**config.mk**
```make
export PLATFORM = asap7
export DESIGN_NAME = uart_rx_sequencer
export DESIGN_NICKNAME = d
export VERILOG_FILES = /design/src/rtl/uart_pkg.sv /design/src/rtl/uart_rx_sequencer_bit_timer.sv /design/src/rtl/uart_rx_sequencer.sv
export SDC_FILE = /design/constraint.sdc
export NUM_CORES = 1
export LEC_CHECK = 0
export BUFFER_PORTS_ARGS = -buffer_cell BUFx4_ASAP7_75t_R
export CORE_MARGIN = 1
export CORE_UTILIZATION = 30
export CORNER = BC
export CTS_BUF_LIST = BUFx8_ASAP7_75t_R
export CTS_CLUSTER_SIZE = 16
export DETAILED_ROUTE_END_ITERATION = 16
export PLACE_DENSITY = 0.59
export REMOVE_ABC_BUFFERS = 1
export SLEW_MARGIN = 20
export SYNTH_ARGS = -nofsm -noshare
export SYNTH_HDL_FRONTEND = slang
export SYNTH_SLANG_ARGS = --single-unit
export TNS_END_PERCENT = 30
```
**constraint.sdc**
```tcl
# times in ps, capacitances in fF
create_clock -name clock -period 775 [get_ports clock]
set_clock_uncertainty 20 [all_clocks]
set_input_delay 193.75 -clock clock [delete_from_list [all_inputs] [get_ports clock]]
set_output_delay 193.75 -clock clock [all_outputs]
set_load 0.5 [all_outputs]
```
**src/rtl/uart_pkg.sv**
```systemverilog
// Shared UART receive-path types and constants: data-bit encodings, limits,
// sequencer state encoding and the frame-length helper.
package uart_pkg;

  typedef enum logic [1:0] {
    DB5 = 2'b00,
    DB6 = 2'b01,
    DB7 = 2'b10,
    DB8 = 2'b11
  } data_bits_e;

  typedef enum logic [1:0] {
    IDLE,
    HALF,
    BITS
  } rx_state_e;

  localparam int unsigned MIN_BAUD_K     = 4;
  localparam int unsigned MAX_FRAME_BITS = 12;

  // Total bits in a frame: start + data + optional parity + one or two stops.
  function automatic logic [3:0] frame_bits(input data_bits_e db, input logic pen,
                                            input logic stop2);
    logic [3:0] d;
    case (db)
      DB5:     d = 4'd5;
      DB6:     d = 4'd6;
      DB7:     d = 4'd7;
      default: d = 4'd8;
    endcase
    return 4'd1 + d + {3'b000, pen} + (stop2 ? 4'd2 : 4'd1);
  endfunction

endpackage

```
**src/rtl/uart_rx_sequencer_bit_timer.sv**
```systemverilog
// Bit-period timer: free-running count with clear/enable and compares against
// the half-bit and full-bit terminal counts of the latched period.
module bit_timer #(
  parameter int unsigned BAUD_W = 19
) (
  input  logic              clock,
  input  logic              reset,
  input  logic              clr,
  input  logic              en,
  input  logic [BAUD_W-1:0] k,
  output logic              half_hit,
  output logic              full_hit
);

  logic [BAUD_W-1:0] timer_q;
  logic [BAUD_W-1:0] timer_d;

  always_comb begin
    timer_d = timer_q;
    if (clr) begin
      timer_d = '0;
    end else if (en) begin
      timer_d = timer_q + BAUD_W'(1);
    end
  end

  always_ff @(posedge clock) begin
    if (reset) begin
      timer_q <= '0;
    end else begin
      timer_q <= timer_d;
    end
  end

  assign half_hit = (timer_q == ((k >> 1) - BAUD_W'(1)));
  assign full_hit = (timer_q == (k - BAUD_W'(1)));

endmodule

```
**src/rtl/uart_rx_sequencer.sv**
```systemverilog
// UART RX frame sequencer: times half a bit to the start-bit centre, then whole
// bits, strobing sample/bit_idx at each centre and done on the last bit.
module uart_rx_sequencer
  import uart_pkg::*;
#(
  parameter int unsigned BAUD_W = 19,
  parameter int unsigned IDX_W  = 4
) (
  input  logic              clock,
  input  logic              reset,
  input  logic              start,
  input  logic              abort,
  input  logic [BAUD_W-1:0] baud_k,
  input  logic [1:0]        data_bits,
  input  logic              pen,
  input  logic              stop2,
  output logic              busy,
  output logic              sample,
  output logic [IDX_W-1:0]  bit_idx,
  output logic              done
);

  rx_state_e         state_q, state_d;
  logic [BAUD_W-1:0] k_q, k_d;
  data_bits_e        db_q, db_d;
  logic              pen_q, pen_d;
  logic              stop2_q, stop2_d;
  logic              sample_q, sample_d;
  logic              done_q, done_d;
  logic [IDX_W-1:0]  bit_idx_q, bit_idx_d;

  logic              timer_clr;
  logic              timer_en;
  logic              half_hit;
  logic              full_hit;
  logic [IDX_W-1:0]  last_idx;

  assign last_idx = IDX_W'(frame_bits(db_q, pen_q, stop2_q) - 4'd1);
  assign busy     = (state_q != IDLE);

  bit_timer #(
    .BAUD_W(BAUD_W)
  ) u_bit_timer (
    .clock   (clock),
    .reset   (reset),
    .clr     (timer_clr),
    .en      (timer_en),
    .k       (k_q),
    .half_hit(half_hit),
    .full_hit(full_hit)
  );

  always_comb begin
    state_d   = state_q;
    k_d       = k_q;
    db_d      = db_q;
    pen_d     = pen_q;
    stop2_d   = stop2_q;
    sample_d  = 1'b0;
    done_d    = 1'b0;
    bit_idx_d = bit_idx_q;
    timer_clr = 1'b0;
    timer_en  = 1'b0;

    case (state_q)
      IDLE: begin
        timer_clr = 1'b1;
        bit_idx_d = '0;
        // The accept cycle already counts as timer tick 0, which keeps the
        // registered strobe exactly on cycle (K>>1).
        if (start && !abort) begin
          state_d   = HALF;
          timer_clr = 1'b0;
          timer_en  = 1'b1;
          k_d       = (baud_k < BAUD_W'(MIN_BAUD_K)) ? BAUD_W'(MIN_BAUD_K) : baud_k;
          db_d      = data_bits_e'(data_bits);
          pen_d     = pen;
          stop2_d   = stop2;
        end
      end
      HALF: begin
        timer_en = 1'b1;
        if (half_hit) begin
          sample_d  = 1'b1;
          timer_clr = 1'b1;
          state_d   = BITS;
        end
      end
      BITS: begin
        timer_en = 1'b1;
        if (sample_q) begin
          bit_idx_d = bit_idx_q + IDX_W'(1);
        end
        // The done cycle itself stays busy; leave on the following edge.
        if (done_q) begin
          state_d   = IDLE;
          timer_clr = 1'b1;
          bit_idx_d = '0;
        end else if (full_hit) begin
          sample_d  = 1'b1;
          done_d    = (bit_idx_q == last_idx);
          timer_clr = 1'b1;
        end
      end
      default: begin
        state_d   = IDLE;
        timer_clr = 1'b1;
        bit_idx_d = '0;
      end
    endcase

    if (busy && abort) begin
      state_d   = IDLE;
      sample_d  = 1'b0;
      done_d    = 1'b0;
      bit_idx_d = '0;
      timer_clr = 1'b1;
    end
  end

  always_ff @(posedge clock) begin
    if (reset) begin
      state_q   <= IDLE;
      k_q       <= BAUD_W'(MIN_BAUD_K);
      db_q      <= DB8;
      pen_q     <= 1'b0;
      stop2_q   <= 1'b0;
      sample_q  <= 1'b0;
      done_q    <= 1'b0;
      bit_idx_q <= '0;
    end else begin
      state_q   <= state_d;
      k_q       <= k_d;
      db_q      <= db_d;
      pen_q     <= pen_d;
      stop2_q   <= stop2_d;
      sample_q  <= sample_d;
      done_q    <= done_d;
      bit_idx_q <= bit_idx_d;
    end
  end

  assign sample  = sample_q;
  assign done    = done_q;
  assign bit_idx = bit_idx_q;

endmodule

```
# ---- Word level (Yosys, flattened, before mapping)
# Index checks and enable logic that the tools add are counted.
dict set report totals {
  reg_bits 50
  out_inout_bits 7
}
dict set report op_classes {
  addsub 8
  magnitude_cmp 1
  n_eq_ne 11
  n_mux 20
  n_bitwise 3
  reduce_logical 13
}
# op count
set op_table {}
lappend op_table {{== test 19 bit} 2}
lappend op_table {{adder 19 x 1 -> 19 bit (second input constant)} 1}
lappend op_table {{less-than comparator 19 x 3 -> 1 bit (second input constant)} 1}
lappend op_table {{two-way mux 19 bit} 1}
lappend op_table {{subtractor 18 x 1 -> 19 bit (second input constant)} 1}
lappend op_table {{subtractor 19 x 1 -> 19 bit (second input constant)} 1}
lappend op_table {{one-hot mux 4 bit (3 select lines)} 1}
lappend op_table {{two-way mux 2 bit} 4}
lappend op_table {{two-way mux 4 bit} 2}
lappend op_table {{one-hot mux 4 bit (2 select lines)} 1}
lappend op_table {{two-way mux 1 bit} 7}
lappend op_table {{inequality test 2 bit (second input constant)} 3}
lappend op_table {{one-hot mux 2 bit (3 select lines)} 1}
lappend op_table {{OR reduction 2 bit} 3}
lappend op_table {{OR reduction 5 bit} 1}
lappend op_table {{adder 1 x 4 -> 4 bit (first input constant)} 1}
lappend op_table {{adder 4 x 1 -> 4 bit} 1}
lappend op_table {{adder 4 x 1 -> 4 bit (second input constant)} 1}
lappend op_table {{adder 4 x 2 -> 4 bit} 1}
lappend op_table {{== test 2 x 1 -> 1 bit (second input constant)} 2}
lappend op_table {{== test 2 bit (second input constant)} 2}
lappend op_table {{== test 4 bit} 1}
lappend op_table {{logical NOT 2 bit} 2}
lappend op_table {{one-hot mux 1 bit (2 select lines)} 2}
lappend op_table {{other kinds (9)} 13}

# ---- Longest topological paths before layout
# Gate-level depths: netlist (run 1).
dict set report depth {
  depth_word 7
  ltp_mapped 11
  ltp_nobuf 7
}

# ---- Hierarchy
# From an unflattened synthesis (run 1), not the netlist that was laid out.
dict set report hier_totals {
  hier_cells 409
  hier_area_um2 52.153
}
# module instances cells_per_inst area_per_inst_um2 seq_area_each_um2
set modules_own_cells {}
lappend modules_own_cells {bit_timer 1 237 29.918 5.540}
lappend modules_own_cells {uart_rx_sequencer 1 172 22.234 9.040}

# ---- Least setup slack after synthesis (run 1)
# Ideal clock, no wire load.
dict set report synth_timing {
  kind {input to register}
  from {input port start}
  to {register u_bit_timer.timer_q[18]}
  setup_time_ps 15.2
  arrival_time_ps 363.7
  required_time_ps 739.8
  slack_ps 376.1
  cell_stages 8
  cell_sequence {INVx1 OA31x2 OR5x1 BUFx2 OR3x1 OR3x1 XOR2x2 AND3x2}
}
dict set report synth_between {
  elab_chain_len 5
}
# element line_no
set synth_rtl {}
lappend synth_rtl {{from (decl)} uart_rx_sequencer.sv:11} ;# input logic start,
lappend synth_rtl {{logical AND 1 bit *} uart_rx_sequencer.sv:71} ;# if (start && !abort) begin
lappend synth_rtl {{two-way mux 1 bit} uart_rx_sequencer.sv:71}
lappend synth_rtl {{one-hot mux 1 bit (3 select lines)} uart_rx_sequencer.sv:65} ;# case (state_q)
lappend synth_rtl {{two-way mux 1 bit} uart_rx_sequencer.sv:112} ;# if (busy && abort) begin
lappend synth_rtl {{OR reduction 2 bit (no source line)} -}
lappend synth_rtl {{to (signal assigned)} uart_rx_sequencer_bit_timer.sv:31} ;# timer_q <= timer_d;
lappend synth_rtl {{to (decl)} uart_rx_sequencer_bit_timer.sv:15} ;# logic [BAUD_W-1:0] timer_q;
# Mark *: on every way between the ends. The rest lies on a longest branch, timed or not.
# A chain may end at the register's enable or synchronous reset.

# ---- Final worst setup path (run 1)
# Ends and elaborated chain as after synthesis.

==> results of run 1 <==
## final cells by class
cell class,count,share of cell area
timing repair buffer,34,0.0598
clock inverter,3,0.00353
multi-input combinational,297,0.602
tap,98,0.0495
sequential,50,0.252
clock buffer,5,0.0151
inverter,23,0.0174
## metrics by stage
stage               area, sq um  cells  utilization  hold slack, ps  power [W]
floorplan                  50.4    370            -            28.4   0.000159
global placement           56.7    502        0.323            30.1   0.000169
detailed placement         56.7    502        0.323            30.6   0.000169
CTS                        57.8    510        0.329            31.0   0.000233
global route               57.8    510        0.329            33.5   0.000239
finish                     57.8    510        0.329            31.2   0.000232
## Yosys cell counts, types with 3 or more instances
library cell  count
AOI211x1          3
OA211x2          21
OAI21x1           9
XNOR2x2          44
AND3x1           22
NAND3x1           4
AND2x2           15
XOR2x2           23
AND3x2           12
BUFx4f            3
BUFx2            20
AOI21x1           9
BUFx3             3
NAND2x1          26
INVx1            23
NOR2x1            7
OR3x1            20
OR5x1            10
BUFx6f            6
DFFHQNx1         50
NOR3x1            3
OA21x2            9
AO22x1            3
AO21x1            8
AND4x1           18
OR4x1             9
OR2x2             8
## report_power, final
| group | internal [W] | switching [W] |
|---|---|---|
| combinational | 0.0000330 | 0.0000239 |
| sequential | 0.000102 | 0.00000782 |
| clock | 0.0000311 | 0.0000344 |
## layer usage
layer  routed length [um]  track usage  vias to the layer above
M1                      -            -                     1427
M2                    435        0.126                     2004
M3                    520        0.111                      128
M4                     56       0.0149                       26
M5                     32       0.0151                        0
M6                      0            0                        0
M7                      0            0                        -
## how the worst max path moves through the flow
stage,to,from
3_3_place_gp,u_bit_timer.timer_q[8],start
3_5_place_dp,u_bit_timer.timer_q[8],start
6_report,u_bit_timer.timer_q[18],start
2_1_floorplan,u_bit_timer.timer_q[11],start
5_1_grt,u_bit_timer.timer_q[11],start
4_1_cts,u_bit_timer.timer_q[11],start
## worst max-delay path, stage by stage
cell and delay (ps):
BUFx4 15, INVx1 8, OA31x2 22, OR5x1 49, OR3x1 31, OR3x1 24, XOR2x2 24, AND3x2 20
## registers in the layout, indices dropped and copies added, names as in the netlist
| name | cells |
|---|---|
| k_q | 19 |
| u_bit_timer.timer_q | 19 |
| bit_idx | 4 |
| db_q | 2 |
| state_q | 2 |
| done | 1 |
| pen_q | 1 |
| sample | 1 |
| stop2_q | 1 |
## layout by cell type (no fill, tap or decap), types with 4 or more instances in the layout
master / count
AND4x1: 18
DFFHQNx1: 50
BUFx4: 33
AO21x1: 8
OR2x2: 8
OR3x1: 20
OA21x2: 9
NAND2x1: 26
NOR2x1: 7
INVx1: 24
XNOR2x2: 44
OAI21x1: 9
XOR2x2: 23
NAND3x1: 4
AOI21x1: 9
OA211x2: 21
AND2x2: 15
BUFx8: 5
AND3x2: 12
OR5x1: 10
OR4x1: 9
AND3x1: 22
## logic make-up after synthesis
family / synth area share
AOI/OAI and AO/OA: 0.150
xor gates and xnor gates: 0.208
adders and majority gates: 0.00246
buffers and inverters: 0.0741
DFF: 0.273
and+or+nand+nor: 0.293
==> results.md, run 1 <==
- DRC: 0
- Final slew viol count: 0
- Final ANT Viol Nets: 0
- Rel. slew slack: 0.629
- First-pass GRT wire length: 1640 um
- Std cell rows: 49
- WP data arrival: 388 ps
- Post_cts resized: 0
- Count of final hold-check violations: 0
- Leakage power: 38.2 nW
- # diodes: 0
- Share of the synthesized area in the top cell type: 0.273
- Nets: 438
- Overall global routing resource usage: 0.0551
- Via Count: 3,585
- Drt wl/cell: 2.05 um
- VDD IR-drop max: 0.00110 V
- Worst-path clk slew: 14 ps
- HP Class: reg -> reg
- Hold path depth: 2
- Async SR Flop Fraction: 0
- Worst Setup End Kind: flop
- Pre-CTS setup slack: 349 ps
- YS warnings: 1
- Power Density: 4020 nW/um^2
- Yosys cell types: 37
- Post-Syn Area: 53.3 sq um
- FF-to-FF Start: k_q[3]
- Reg area: 14.6 sq um
- Clk Latency, worst-skew pair: 39 ps
- Post CTS Setup Buffer Count: 0
- Multi-input combinational cell area: 34.8 sq um
- Yosys reg bits: 50
- Fraction of layout cells with a size suffix above 1: 0.434
- Run status: finished clean
- IO Port Bufs: 33
- Flop2flop setup slack: 411 ps
- Die Y: 15.3 um
- Synth area leaders: DFFHQNx1, XNOR2x2, XOR2x2
- CTS H-Tree Depth: 2
- Clock Sinks: 50
- Post-synth top area cell: DFFHQNx1
- MaxCap Viol Count: 0
- Final TNS setup: 0 ps
- Via count of the first global-routing pass: 3,364
- Starting DRC count in detailed routing: 97
- Worst Path Class, Setup: in -> reg
- Worst Slack Setup Final: 397 ps
- GR Overflow Total: 0
- Min-delay src: bit_idx[1]
- Area growth syn-to-layout: 8.34%
- Largest net degree at the start of global routing: 46
- Crit-path max FO: 6
- DRT Pass-1 Iters: 3
- Most used flip-flop cell after synthesis: DFFHQNx1
- Starting Density: 0.303
- R2R depth: 7
- Final setup viols: 0
- RePlAce Congestion: 0.577
- Clock Path Buffers: 2
- CTS tree: built
- DP Wirelength: 801 um
- Total Routed Length: 1050 um
- Fmax: 2650 MHz
- CP Launch Type: input pin
- Vias/cell: 7.03
- Die X: 15.3 um
- Core Footprint: 176 sq um
- Fill count: 785
- Syn avg cell area: 0.133 sq um
- IO Pins: 34
- Full die area: 235 sq um
- Reg2reg end: u_bit_timer.timer_q[5]
- Hold endpoint: bit_idx[1]
- Critical Path RT: 785 ps
- Unrepaired setup endpoints after global routing: false
- Min Tclk post-route: 378 ps
- Slew @ Worst Pin: 119 ps
- Clk root buf: BUFx8
- Cells after Synth: 402
- Hold Buf Count CTS: 0
- Sequential cell area fraction in the yosys report: 0.273
- Total CTS buffers: 5
- Period Utilization, post-route: 0.488
(Power assumes the default switching activity.)
==> run 2: changes to the inputs <==
==> constraint.sdc (replaced) <==
# times in ps, capacitances in fF
create_clock -name clock -period 385 [get_ports clock]
set_clock_uncertainty 20 [all_clocks]
set_input_delay 96.25 -clock clock [delete_from_list [all_inputs] [get_ports clock]]
set_output_delay 96.25 -clock clock [all_outputs]
set_load 0.5 [all_outputs]
==> results.md, run 2 (same netlist as run 1, synthesis figures left out) <==
- GR Overflow Total: 0 (unchanged)
- CP Launch Point: k_q[7] (was start)
- DRC: 0 (unchanged)
- HP Class: reg -> reg (unchanged)
- Placed Cells: 509 (was 502)
- Unrepaired setup endpoints after global routing: false (unchanged)
- Hold path depth: 2 (unchanged)
- IO Pins: 34 (unchanged)
- Hold Buf Count CTS: 0 (unchanged)
- Largest net degree at the start of global routing: 45 (was 46)
- Overall global routing resource usage: 0.0555 (was 0.0551)
- Nets: 445 (was 438)
- Total CTS buffers: 5 (unchanged)
- Fraction of layout cells with a size suffix above 1: 0.445 (was 0.434)
- Worst Path Class, Setup: reg -> reg (was in -> reg)
- Final TNS setup: 0 ps (unchanged)
- CTS H-Tree Depth: 2 (unchanged)
- Total Routed Length: 1040 um (was 1050 um)
- First-pass GRT wire length: 1670 um (was 1640 um)
- Worst Setup End Kind: flop (unchanged)
- Worst-path clk slew: 14 ps (about the same)
- Flop2flop setup slack: 58 ps (was 411 ps)
- R2R depth: 7 (unchanged)
- Finished Layout Cells: 516 (was 510)
- Rel. slew slack: 0.638 (was 0.629)
- Hold WS: 31.0 ps (was 31.2 ps)
- CP Launch Type: flop (was input pin)
- Vias/cell: 6.98 (was 7.03)
- Count of final hold-check violations: 0 (unchanged)
- Leakage power: 39.1 nW (was 38.2 nW)
- Via count of the first global-routing pass: 3,438 (was 3,364)
- Clk Latency, worst-skew pair: 39 ps (about the same)
- Power Density: 8110 nW/um^2 (was 4020 nW/um^2)
- MaxCap Viol Count: 0 (unchanged)
- Full die area: 235 sq um (unchanged)
- Area growth syn-to-layout: 9.57% (was 8.34%)
- Commonest cells after routing, fill and taps aside: DFFHQNx1, XNOR2x2, BUFx4, NAND2x1 (was DFFHQNx1, XNOR2x2, BUFx4, NAND2x1, INVx1)
- Fill count: 797 (was 785)
- RePlAce Congestion: 0.565 (was 0.577)
- Clock Path Buffers: 2 (unchanged)
- FF-to-FF Start: k_q[7] (was k_q[3])
- Die Y: 15.3 um (unchanged)
- Period Utilization, post-route: 0.849
- Post_cts resized: 0 (unchanged)
- Worst setup path end: u_bit_timer.timer_q[2] (was u_bit_timer.timer_q[18])
- Most common cell after layout, fill and taps aside: DFFHQNx1 (unchanged)
- Clk root buf: BUFx8 (unchanged)
- Std cell rows: 49 (unchanged)
- Drt wl/cell: 2.01 um (was 2.05 um)
- Fmax: 3060 MHz
- Starting DRC count in detailed routing: 75 (was 97)
- Core Footprint: 176 sq um (unchanged)
- CTS tree: built (unchanged)
- IO Port Bufs: 33 (unchanged)
- Via Count: 3,600 (was 3,585)
- Starting Density: 0.303 (unchanged)
- DRT Pass-1 Iters: 4 (was 3)
- Reg2reg end: u_bit_timer.timer_q[2] (was u_bit_timer.timer_q[5])
- Clock Sinks: 50 (unchanged)
- Die X: 15.3 um (unchanged)
- WP data arrival: 342 ps (was 388 ps)
- Final slew viol count: 0 (unchanged)
- Final setup viols: 0 (unchanged)
- Final ANT Viol Nets: 0 (unchanged)
- Slew @ Worst Pin: 116 ps (was 119 ps)
- VDD IR-drop max: 0.00180 V (was 0.00110 V)
- Crit-path max FO: 18 (was 6)
- Min Tclk post-route: 327 ps
- DP Wirelength: 815 um (was 801 um)
- # diodes: 0 (unchanged)
- Critical Path RT: 400 ps (was 785 ps)
- Post CTS Setup Buffer Count: 0 (unchanged)
- Run status: finished clean (unchanged)
run 2: cell count changes in the layout (fill, tap and decap cells not counted), sizes merged:
cell and delta:
BUF +8, INV -2
run 2: how the worst min path moves through the flow:
stage / from / end / slack, ps
floorplan: bit_idx[1] / bit_idx[1] / 28
global placement: bit_idx[1] / bit_idx[1] / 30
detailed placement: bit_idx[1] / bit_idx[1] / 31
CTS: bit_idx[1] / bit_idx[1] / 31
global route: bit_idx[1] / bit_idx[1] / 34
finish: bit_idx[1] / bit_idx[1] / 31
run 2: stage by stage:
stage / cell area, sq um / utilization / power, W / worst slack [ps]
final: 58.4 / 0.333 / 0.000474 / 58.3
after global routing: 58.4 / 0.333 / 0.000488 / 55.2
after CTS: 58.4 / 0.333 / 0.000477 / 64.9
after detailed placement: 57.3 / 0.326 / 0.000343 / 59.7
after global placement: 57.3 / 0.326 / 0.000343 / 62.4
after floorplan: 50.4 / - / 0.000320 / 30.6
run 2: final cells by class:
type	count	area [sq um]	area share
multi-input cells	297	34.8	0.596
inverters	23	1.01	0.0172
repair buffers	41	4.07	0.0696
well taps	98	2.86	0.0489
flip-flops and latches	50	14.6	0.250
clock inverters	1	0.0729	0.00125
clock buffers	6	1.05	0.0180
run 2: worst max-delay path: stages (launching register included):
cell and delay [ps]:
DFFHQNx1 59, AND3x2 43, AND4x2 38, XNOR2x2 28, OR4x1 29, OR5x1 38, OA21x2 35, AND3x2 21
run 2: power by group:
part | leakage (nW) | internal, W | switching [W] | total (W)
logic | 30.0 | 0.0000681 | 0.0000528 | 0.000121
clock network | 0.962 | 0.0000720 | 0.0000645 | 0.000137
registers | 8.08 | 0.000205 | 0.0000118 | 0.000217
run 2: layer usage:
| layer | wire length (um) | track usage |
|---|---|---|
| M7 | 0 | 0 |
| M5 | 31 | 0.0158 |
| M3 | 501 | 0.111 |
| M2 | 438 | 0.128 |
| M4 | 63 | 0.0142 |
| M6 | 0 | 0 |
==> run 3: changes to the inputs <==
--- a/config.mk
+++ b/config.mk
@@ -5,6 +5,7 @@
 export SDC_FILE = /design/constraint.sdc
 export NUM_CORES = 1
 export LEC_CHECK = 0
+export ABC_AREA = 1
 export BUFFER_PORTS_ARGS = -buffer_cell BUFx4_ASAP7_75t_R
 export CORE_MARGIN = 1
 export CORE_UTILIZATION = 30
@@ -12,7 +13,7 @@
 export CTS_BUF_LIST = BUFx8_ASAP7_75t_R
 export CTS_CLUSTER_SIZE = 16
 export DETAILED_ROUTE_END_ITERATION = 16
-export PLACE_DENSITY = 0.59
+export PLACE_DENSITY = 0.6
 export REMOVE_ABC_BUFFERS = 1
 export SLEW_MARGIN = 20
 export SYNTH_ARGS = -nofsm -noshare
==> constraint.sdc (replaced) <==
# times in ps, capacitances in fF
create_clock -name clock -period 279 [get_ports clock]
set_clock_uncertainty 20 [all_clocks]
set_input_delay 69.75 -clock clock [delete_from_list [all_inputs] [get_ports clock]]
set_output_delay 69.75 -clock clock [all_outputs]
set_load 0.5 [all_outputs]
==> results.md, run 3 <==
- Starting Density: 0.304 (was 0.303)
- Most used flip-flop cell after synthesis: DFFHQNx1 (unchanged)
- Yosys reg bits: 50 (unchanged)
- Area growth syn-to-layout: 22.1% (was 9.57%)
- CTS H-Tree Depth: 2 (unchanged)
- HP Class: reg -> reg (unchanged)
- Placed Area: 77.5 sq um (was 57.3 sq um)
- Synth area leaders: DFFHQNx1, XOR2x2, NOR2x1 (was DFFHQNx1, XNOR2x2, XOR2x2)
- Slew @ Worst Pin: 102 ps (was 116 ps)
- CTS tree: built (unchanged)
- Power Density: 10,400 nW/um^2 (was 8110 nW/um^2)
- DRT Pass-1 Iters: 2 (was 4)
- # diodes: 0 (unchanged)
- Post-synthesis simple-gate area fraction: 0.358 (was 0.293)
- Finished Layout Cells: 747 (was 516)
- Fill count: 999 (was 797)
- WP buf/inv: 2 (was 0)
- Main combinational cell family by area after synthesis: simple AND/OR/NAND/NOR gates (unchanged)
- Delay-heaviest family, CP: simple AND/OR/NAND/NOR gates (unchanged)
- Clock Path Buffers: 2 (unchanged)
- Via Count: 4,456 (was 3,600)
- Most common cell in the netlist: NOR2x1 (was DFFHQNx1)
- DP Wirelength: 1130 um (was 815 um)
- Starting DRC count in detailed routing: 59 (was 75)
- Total CTS buffers: 5 (unchanged)
- Full die area: 280 sq um (was 235 sq um)
- Sequential cell area fraction in the yosys report: 0.224 (was 0.273)
- Fraction of layout cells with a size suffix above 1: 0.433 (was 0.445)
- Die X: 16.7 um (was 15.3 um)
- CP peak stage delay: 45 ps (was 59 ps)
- Overall global routing resource usage: 0.0589 (was 0.0555)
- Crit-path max FO: 7 (was 18)
- Post-synthesis compound-gate area fraction: 0.158 (was 0.150)
- Worst Setup End Kind: flop (unchanged)
- WP data arrival: 294 ps (was 342 ps)
- Worst-path clk slew: 17 ps (was 14 ps)
- Via count of the first global-routing pass: 4,297 (was 3,438)
- Post-Syn Area: 65.1 sq um (was 53.3 sq um)
- Period Utilization, post-route: 1.01 (was 0.849)
- Most used cell, CP: NAND2x1 (was AND3x2)
- Run status: finished with violations (was finished clean)
- Std cell rows: 54 (was 49)
- Critical Path, Cell by Cell: BUFx3 > XOR2x2 > NAND2x1 > NAND2x1 > NOR2x1 > NAND2x1 > NOR2x1 > NAND2x1 > NOR2x2 > NAND2x2 > NOR2x2 > AOI21x1 > NAND2x2 > BUFx4f > NOR2x1 (was AND3x2 > AND4x2 > XNOR2x2 > OR4x1 > OR5x1 > OA21x2 > AND3x2)
- Worst Slack Setup Final: -3.73 ps (was 58.3 ps)
- Yosys cell types: 33 (was 37)
- Hold WS: 23.1 ps (was 31.0 ps)
- Most common cell after layout, fill and taps aside: BUFx3 (was DFFHQNx1)
- Commonest cells after routing, fill and taps aside: BUFx3, NOR2x1, NAND2x1, INVx1, XOR2x2 (was DFFHQNx1, XNOR2x2, BUFx4, NAND2x1)
- CP Launch Type: flop (unchanged)
- Rel. slew slack: 0.681 (was 0.638)
- Cells after Synth: 528 (was 402)
- Syn avg cell area: 0.123 sq um (was 0.133 sq um)
- Hold Buf Count CTS: 0 (unchanged)
- Adder-cell share of the synthesized area: 0.00202 (was 0.00246)
- Clk Latency, worst-skew pair: 40 ps (was 39 ps)
- VDD IR-drop max: 0.00343 V (was 0.00180 V)
- RePlAce Congestion: 0.573 (was 0.565)
- First-pass GRT wire length: 2100 um (was 1670 um)
- Critical Path RT: 291 ps (was 400 ps)
- Core Footprint: 214 sq um (was 176 sq um)
- Final setup viols: 19 (was 0)
- Vias/cell: 5.97 (was 6.98)
- Drt wl/cell: 1.75 um (was 2.01 um)
- Failing checks: setup timing
- IO Port Bufs: 33 (unchanged)
- Largest net degree at the start of global routing: 21 (was 45)
- Pre-CTS setup slack: -10.9 ps (was 59.7 ps)
- XOR/XNOR share of the synthesized area: 0.183 (was 0.208)
- Unrepaired setup endpoints after global routing: true (was false)
- IO Pins: 34 (unchanged)
- Die Y: 16.7 um (was 15.3 um)
- Count of final hold-check violations: 0 (unchanged)
- Share of the synthesized area in the top cell type: 0.224 (was 0.273)
- MaxCap Viol Count: 0 (unchanged)
- Nets: 665 (was 445)
- Total Routed Length: 1310 um (was 1040 um)
- DRC: 0 (unchanged)
- YS warnings: 1 (unchanged)
- Fmax: 3540 MHz (was 3060 MHz)
- Placed Cells: 734 (was 509)
- Clock Sinks: 50 (unchanged)
- Async SR Flop Fraction: 0 (unchanged)
- Top post-synthesis cells by count: NOR2x1, NAND2x1, INVx1 (was DFFHQNx1, XNOR2x2, NAND2x1)
- GR Overflow Total: 0 (unchanged)
- Post-synth top area cell: DFFHQNx1 (unchanged)
- Worst Path Class, Setup: reg -> reg (unchanged)
- Final ANT Viol Nets: 0 (unchanged)
- Slowest cell on crit path: DFFHQNx1 (unchanged)
- Clk root buf: BUFx8 (unchanged)
- Design area: 79.5 sq um (was 58.4 sq um)
- Final slew viol count: 0 (unchanged)
- Min Tclk post-route: 283 ps (was 327 ps)
- Leakage power: 56.8 nW (was 39.1 nW)
==> run 3: cell types whose count changed after synthesis, moves of 12 or more <==
| cell | delta |
|---|---|
| NOR2x1 | +72 |
| NOR2x2 | +14 |
| XNOR2x2 | -24 |
| OA21x2 | +14 |
| XOR2x2 | +28 |
| AND4x1 | -17 |
| AOI21x1 | +14 |
| AND3x1 | -14 |
| OR3x1 | -20 |
| NAND3x1 | +16 |
| INVx1 | +38 |
| NAND2x1 | +39 |
| AND3x2 | -12 |
==> run 3: cell families (layout without fill, tap and decap cells) <==
| logic type | count (synthesis) | count (layout) |
|---|---|---|
| buf+inv | 84 | 195 |
| simple gates | 224 | 224 |
| xor+xnor | 74 | 74 |
| compound gates | 95 | 95 |
| fa+ha+maj | 1 | 1 |
| flops | 50 | 50 |
==> run 3: cell type report <==
| cell class | instances | area (sq um) | area share |
|---|---|---|---|
| multi-input cells | 394 | 45.8 | 0.576 |
| flip-flops and latches | 50 | 14.6 | 0.183 |
| repair buffers | 126 | 12.1 | 0.152 |
| well taps | 108 | 3.15 | 0.0396 |
| inverters | 61 | 2.70 | 0.0339 |
| clock buffers | 5 | 0.875 | 0.0110 |
| clock inverters | 3 | 0.306 | 0.00385 |
==> run 3: power breakdown <==
group / leakage (nW) / switching (W) / internal (W)
clock network: 1.01 / 0.000105 / 0.0000902
registers: 8.09 / 0.00000868 / 0.000283
logic: 47.7 / 0.000169 / 0.000170
==> run 3: final timing paths <==
| path | from | endpoint | slack, ps | cells past startpoint |
|---|---|---|---|---|
| max | k_q[1] | u_bit_timer.timer_q[8] | -4 | 15 |
| min | stop2_q | stop2_q | 23 | 1 |
| max reg2reg | k_q[1] | u_bit_timer.timer_q[8] | -4 | 15 |
| min reg2reg | stop2_q | stop2_q | 23 | 1 |
==> run 3: through the flow <==
stage | TNS, ps | util | total power [W]
after floorplan | -1366 | - | 0.000538
after global placement | -124 | 0.362 | 0.000634
after detailed placement | -176 | 0.362 | 0.000635
after CTS | -55.1 | 0.370 | 0.000831
after global routing | -221 | 0.371 | 0.000852
final | -50.8 | 0.371 | 0.000827
==> run 3: repair_timing <==
item | in CTS | in global routing
setup endpoints to repair | 19 | 22
pin swaps | 12 | 4
hold endpoints to repair | 0 | 0
cloned | 1 | 0
setup buffers | 2 | 2
resized for setup | 10 | 0
==> run 3: metal layers <==
metal | GRT usage | wire length (um)
M7 | 0 | 0
M6 | 0 | 0
M5 | 0.00994 | 17
M4 | 0.0146 | 79
M3 | 0.123 | 663
M2 | 0.137 | 548
